$ cat src/rtl/generic_pkg.sv
// Shared definitions for the generic_divider slice.
//   div_state_t : divider control states (IDLE / RUN / DONE)
//   DEFAULT_N   : default operand/result width
//   cnt_width() : iteration counter width for an n-bit divider
package generic_pkg;

  localparam int DEFAULT_N = 20;

  typedef enum logic [1:0] {
    S_IDLE = 2'd0,
    S_RUN  = 2'd1,
    S_DONE = 2'd2
  } div_state_t;

  // One spare bit so the counter can step past n-1 without wrapping.
  function automatic int cnt_width(input int n);
    return $clog2(n) + 1;
  endfunction

endpackage

$ cat src/rtl/generic_divider_if.sv
// Request/result bundle of the divider.
//   start, dividend, divisor                          : requester -> divider
//   quotient, remainder, busy, done, div_by_zero      : divider -> requester
// master = requester side, slave = divider side.
interface generic_divider_if
  import generic_pkg::*;
#(
  parameter int N = DEFAULT_N
);

  logic         start;
  logic [N-1:0] dividend;
  logic [N-1:0] divisor;
  logic [N-1:0] quotient;
  logic [N-1:0] remainder;
  logic         busy;
  logic         done;
  logic         div_by_zero;

  modport master (
    output start, dividend, divisor,
    input  quotient, remainder, busy, done, div_by_zero
  );

  modport slave (
    input  start, dividend, divisor,
    output quotient, remainder, busy, done, div_by_zero
  );

endinterface

$ cat src/rtl/generic_subtractor.sv
// Combinational W-bit subtractor: diff = a - b - borrow_in.
//   a, b       : W-bit unsigned operands
//   borrow_in  : incoming borrow
//   diff       : W-bit difference
//   borrow_out : 1 when the result went below zero
module generic_subtractor #(
  parameter int W = 21
) (
  input  logic [W-1:0] a,
  input  logic [W-1:0] b,
  input  logic         borrow_in,
  output logic [W-1:0] diff,
  output logic         borrow_out
);

  logic [W:0] ext;

  // Extra top bit captures the borrow out of the W-bit subtraction.
  assign ext        = {1'b0, a} - {1'b0, b} - {{W{1'b0}}, borrow_in};
  assign diff       = ext[W-1:0];
  assign borrow_out = ext[W];

endmodule

$ cat src/rtl/generic_divider.sv
// Unsigned restoring divider, one quotient bit per clock, MSB first.
//   clk, rst : clock and synchronous active-high reset
//   bus      : generic_divider_if.slave
//              start/dividend/divisor in; quotient/remainder/div_by_zero
//              registered results; busy during RUN; done one-cycle pulse.
// A zero divisor bypasses RUN and completes on the next edge with
// quotient = all ones, remainder = dividend, div_by_zero = 1.
module generic_divider
  import generic_pkg::*;
#(
  parameter int N = DEFAULT_N
) (
  input  logic             clk,
  input  logic             rst,
  generic_divider_if.slave bus
);

  localparam int            CW        = cnt_width(N);
  localparam logic [CW-1:0] LAST_ITER = CW'(N - 1);

  div_state_t    state;
  div_state_t    state_nxt;
  logic [CW-1:0] iter_cnt;

  // Working registers: partial remainder (N+1 bits), quotient shift
  // register (starts holding the dividend), latched divisor.
  logic [N:0]    rem_r;
  logic [N-1:0]  quo_r;
  logic [N-1:0]  dvs_r;

  logic [N:0]    rem_shift;
  logic [N:0]    trial;
  logic          borrow;
  logic [N:0]    rem_nxt;
  logic [N-1:0]  quo_nxt;

  logic          accept;
  logic          div_zero;
  logic          last_iter;
  logic          busy_c;
  logic          done_c;

  logic [N-1:0]  quotient_r;
  logic [N-1:0]  remainder_r;
  logic          dbz_r;

  // Shift {remainder, quotient} left by one; the dividend MSB still held
  // in quo_r enters the remainder LSB.
  assign rem_shift = (rem_r << 1) | (N + 1)'(quo_r[N-1]);

  generic_subtractor #(
    .W (N + 1)
  ) u_sub (
    .a          (rem_shift),
    .b          ({1'b0, dvs_r}),
    .borrow_in  (1'b0),
    .diff       (trial),
    .borrow_out (borrow)
  );

  // Restore on borrow; otherwise keep the trial and record a 1.
  assign rem_nxt   = borrow ? rem_shift : trial;
  assign quo_nxt   = {quo_r[N-2:0], ~borrow};

  assign accept    = bus.start && (state != S_RUN);
  assign div_zero  = (bus.divisor == '0);
  assign last_iter = (iter_cnt == LAST_ITER);

  always_ff @(posedge clk) begin
    if (rst) state <= S_IDLE;
    else     state <= state_nxt;
  end

  always_comb begin
    state_nxt = state;
    busy_c    = 1'b0;
    done_c    = 1'b0;
    unique case (state)
      S_IDLE: begin
        if (accept) state_nxt = div_zero ? S_DONE : S_RUN;
      end
      S_RUN: begin
        busy_c = 1'b1;
        if (last_iter) state_nxt = S_DONE;
      end
      S_DONE: begin
        done_c = 1'b1;
        if (accept) state_nxt = div_zero ? S_DONE : S_RUN;
        else        state_nxt = S_IDLE;
      end
      default: state_nxt = S_IDLE;
    endcase
  end

  always_ff @(posedge clk) begin
    if (rst)                 iter_cnt <= '0;
    else if (accept)         iter_cnt <= '0;
    else if (state == S_RUN) iter_cnt <= iter_cnt + CW'(1);
  end

  // Working datapath carries no reset; it is always reloaded on accept.
  always_ff @(posedge clk) begin
    if (accept) begin
      rem_r <= '0;
      quo_r <= bus.dividend;
      dvs_r <= bus.divisor;
    end else if (state == S_RUN) begin
      rem_r <= rem_nxt;
      quo_r <= quo_nxt;
    end
  end

  // Result registers change only when a division completes.
  always_ff @(posedge clk) begin
    if (rst) begin
      quotient_r  <= '0;
      remainder_r <= '0;
      dbz_r       <= 1'b0;
    end else if (accept && div_zero) begin
      quotient_r  <= '1;
      remainder_r <= bus.dividend;
      dbz_r       <= 1'b1;
    end else if ((state == S_RUN) && last_iter) begin
      quotient_r  <= quo_nxt;
      remainder_r <= N'(rem_nxt);
      dbz_r       <= 1'b0;
    end
  end

  assign bus.quotient    = quotient_r;
  assign bus.remainder   = remainder_r;
  assign bus.div_by_zero = dbz_r;
  assign bus.busy        = busy_c;
  assign bus.done        = done_c;

endmodule

$ cat src/flat_wrapper.sv
// flat-port wrapper written by rule: the top's interface ports become plain ports
module generic_divider_flat import generic_pkg::*;
#(
  parameter int N = DEFAULT_N
)
  (clk, rst, bus_start, bus_dividend, bus_divisor, bus_quotient, bus_remainder, bus_busy, bus_done, bus_div_by_zero);
  generic_divider_if #(.N(N)) bus_i ();
  input  logic clk;
  input  logic rst;
  input wire logic [$bits(bus_i.start)-1:0] bus_start;
  input wire logic [$bits(bus_i.dividend)-1:0] bus_dividend;
  input wire logic [$bits(bus_i.divisor)-1:0] bus_divisor;
  output wire logic [$bits(bus_i.quotient)-1:0] bus_quotient;
  output wire logic [$bits(bus_i.remainder)-1:0] bus_remainder;
  output wire logic [$bits(bus_i.busy)-1:0] bus_busy;
  output wire logic [$bits(bus_i.done)-1:0] bus_done;
  output wire logic [$bits(bus_i.div_by_zero)-1:0] bus_div_by_zero;
  assign bus_i.start = bus_start;
  assign bus_i.dividend = bus_dividend;
  assign bus_i.divisor = bus_divisor;
  assign bus_quotient = bus_i.quotient;
  assign bus_remainder = bus_i.remainder;
  assign bus_busy = bus_i.busy;
  assign bus_done = bus_i.done;
  assign bus_div_by_zero = bus_i.div_by_zero;
  generic_divider #(.N(N)) u_core (.clk(clk), .rst(rst), .bus(bus_i));
endmodule
$ cat config.mk
export PLATFORM = asap7
export DESIGN_NAME = generic_divider_flat
export DESIGN_NICKNAME = d
export VERILOG_FILES = /design/src/rtl/generic_pkg.sv /design/src/rtl/generic_divider_if.sv /design/src/rtl/generic_subtractor.sv /design/src/rtl/generic_divider.sv /design/src/flat_wrapper.sv
export SDC_FILE = /design/constraint.sdc
export NUM_CORES = 1
export LEC_CHECK = 0
export BUFFER_PORTS_ARGS = -buffer_cell BUFx2_ASAP7_75t_R
export CORE_ASPECT_RATIO = 0.6
export CORE_MARGIN = 1
export CORE_UTILIZATION = 59
export CORNER = BC
export DETAILED_ROUTE_END_ITERATION = 10
export PLACE_DENSITY = 0.82
export SETUP_SLACK_MARGIN = 40.0
export SYNTH_ARGS = -nofsm -noshare
export SYNTH_HDL_FRONTEND = slang
export SYNTH_SLANG_ARGS = --single-unit
export TNS_END_PERCENT = 5
$ cat constraint.sdc
# times in ps, capacitances in fF
create_clock -name clk -period 380 [get_ports clk]
set_clock_uncertainty 15 [all_clocks]
set_input_delay 38 -clock clk [delete_from_list [all_inputs] [get_ports clk]]
set_output_delay 38 -clock clk [all_outputs]
set_load 10 [all_outputs]
==> impl_metrics.ini <==
[run_status]
status = finished clean

[timing]
worst_pin_slew_ps = 120
relSlewSlack = 0.624
max_freq_ghz = 3.15
period_share = 0.836
whs_ps = 2.12
rsz0062_at_grt = false
min_period_ps = 318
setup_tns_ps = 0
slew_viol_final = 0
finalSetupViolCount = 0
hold_viol = 0

[synth]
syn_area_um2 = 91.7
synth.ff_latch_count = 109
ys_top_cells_by_count = DFFHQNx1 (109), INVx1 (95), AND3x1 (74)
async_flop_share = 0
syn_inst = 705
yosys_warnings = 1
ys_seq_area_frac = 0.347
synth.distinct_cells = 43
netlist.area_leader.share = 0.347
yosysTopAreaCell = DFFHQNx1
synthFlopType = DFFHQNx1
synth_fp_nets = 749
syn_area_per_cell_um2 = 0.130
yosysMostFrequentCell = DFFHQNx1
yosys-top-cells-area = DFFHQNx1 (35%), AND3x1 (7.1%), OA211x2 (5.1%), XNOR2x2 (4.5%), INVx1 (4.5%)

[clocking]
path_clk_slew_ps = 25
numClockSinks = 109
cts_max_level = 3
clock_tree.root_cell = BUFx4
clock_path_buffers = 2
cts_tree = done
insertion_delay_ps = 52
cts_made_buffers = 9
cts_setup_buffers = 0

[routing]
wl_um = 2000
wl_per_cell_um = 2.27
wl_m2_um = 766
wl_m4_um = 254
dr.pass1.iters = 4
drc = 0
vias = 6869
ant_nets = 0
viasPerCell = 7.82
wl_m3_um = 925
drt_iter0_drc = 196

[grt]
grt_max_degree = 54
grt_pass1_vias = 6423
grt_pass1_wl_um = 3170
grt_usage = 0.114
grt_overflow = 0

[floorplan]
die_h_um = 11.7
die_w_um = 18.1
coreArea_um2 = 152
start_util = 0.605
num_rows = 35
ios = 86
dieArea_um2 = 211

[worst_hold_path]
min_path_type = input port to flop

[worst_setup_path]
endpoint_kind = output pin
cp_max_fo = 16
criticalPathCategory = flop to output pin
arrival_ps = 265
start_kind = flop
required_ps = 327

[pwr]
max-vdd-ir-drop_mv = 7.56
leakagePower_nw = 65.9
p_per_area_mw_per_mm2 = 15700

[placement]
dp.final_hpwl_um = 1460
gp_congestion = 0.577
port_buffers = 85

[run]
drv_cap = 0

[cells_and_area]
post_route_cells_drive_above_1_share = 0.376
antenna_cells = 0
nets = 847
syn2layout_area_growth_pct = 11.6
## critical path, stage by stage, from the launching register on
cell and delay, ps:
DFFHQNx1 48, INVx1 37, NAND2x1 24, INVx2 28
BUFx3 37, BUFx2 34
## power by group
group	leakage, nW	switching (W)	internal [W]
Combinational	46.4	0.000356	0.000353
Sequential	17.5	0.0000806	0.000514
Clock	1.97	0.000158	0.000142
## per-stage QoR
step	instance area [um^2]	setup WS [ps]	total power (W)	util	instances
2_1_floorplan	91.7	95.9	0.00125	-	705
3_3_place_gp	97.1	76.2	0.00129	0.641	824
3_5_place_dp	97.1	73.5	0.00130	0.641	824
4_1_cts	102	44.0	0.00160	0.675	878
5_1_grt	102	54.6	0.00164	0.675	878
6_report	102	62.5	0.00160	0.675	878
## layer usage
layer / vias to the layer above / share of wire / track usage
M1: 2624 / - / -
M2: 3679 / 0.38 / 0.287
M3: 497 / 0.46 / 0.218
M4: 69 / 0.13 / 0.0314
M5: 0 / 0.025 / 0.0216
M6: 0 / 0 / 0
M7: - / 0 / 0
## layout by cell type (no fill, tap or decap), types with 2 or more instances in the layout
cell type and n:
BUFx2 123, DFFHQNx1 109, INVx1 94, AND3x1 74, OA211x2 40, NAND2x1 35
AO21x1 34, AOI21x1 30, XNOR2x2 26, OA21x2 22, AOI211x1 22, AND2x2 18
XNOR2x1 15, AO32x1 13, AO221x1 13, NOR2x1 12, OR2x2 12, OR3x1 12
MAJx2 9, OAI21x1 9, XOR2x2 9, BUFx4 9, INVx2 8, BUFx3 8
OAI22x1 7, AO22x1 6, OR4x1 6, AO211x2 4, AND4x1 3, AOI22x1 3
AO21x2 2, AO31x2 2, AND4x2 2, OR5x1 2, AND5x1 2, INVx6 2
BUFx12 2
## cell families (layout without fill, tap and decap cells)
group / Yosys count / count (layout) / share of synthesized area
AND/OR/NAND/NOR: 182 / 182 / 0.179
adder cells (fa/ha/maj): 10 / 10 / 0.0151
buffers and inverters: 146 / 249 / 0.0887
flip-flops: 109 / 109 / 0.347
AO/OA/AOI/OAI: 208 / 208 / 0.280
XOR/XNOR: 50 / 50 / 0.0898
## cell type report
class / count / area [um^2]
multi-input combinational: 450 / 51.8
fill: 743 / 49.2
sequential: 109 / 31.8
timing repair buffer: 131 / 9.67
inverter: 102 / 4.58
tap: 70 / 2.04
clock buffer: 13 / 1.94
clock inverter: 3 / 0.554
## path summary, 6_finish.rpt
kind | from | end | slack [ps] | depth (start not counted)
max | u_core.state[0]$_SDFFE_PP0P_ | bus_busy | 62 | 5
min | bus_dividend[12] | u_core.quo_r[12]$_DFFE_PP_ | 2 | 4
min reg2reg | u_core.quo_r[8]$_DFFE_PP_ | u_core.quo_r[9]$_DFFE_PP_ | 23 | 1
max reg2reg | u_core.dvs_r[9]$_DFFE_PP_ | u_core.bus.remainder[1]$_SDFFE_PP0P_ | 68 | 8
## repair_timing
action / CTS / global route
endpoints found under the hold margin: 34 / 0
resized for setup: 0 / 1
setup endpoints to repair: 0 / 1
hold buffers: 38 / 0
## state kept, by name, summed over array words and instances (netlist names)
signal / flops
u_core.bus.remainder: 20
u_core.quo_r: 20
u_core.state: 2
u_core.rem_r: 20
u_core.bus.div_by_zero: 1
u_core.bus.quotient: 20
u_core.iter_cnt: 6
u_core.dvs_r: 20
Power figures use the tool's default switching activity.
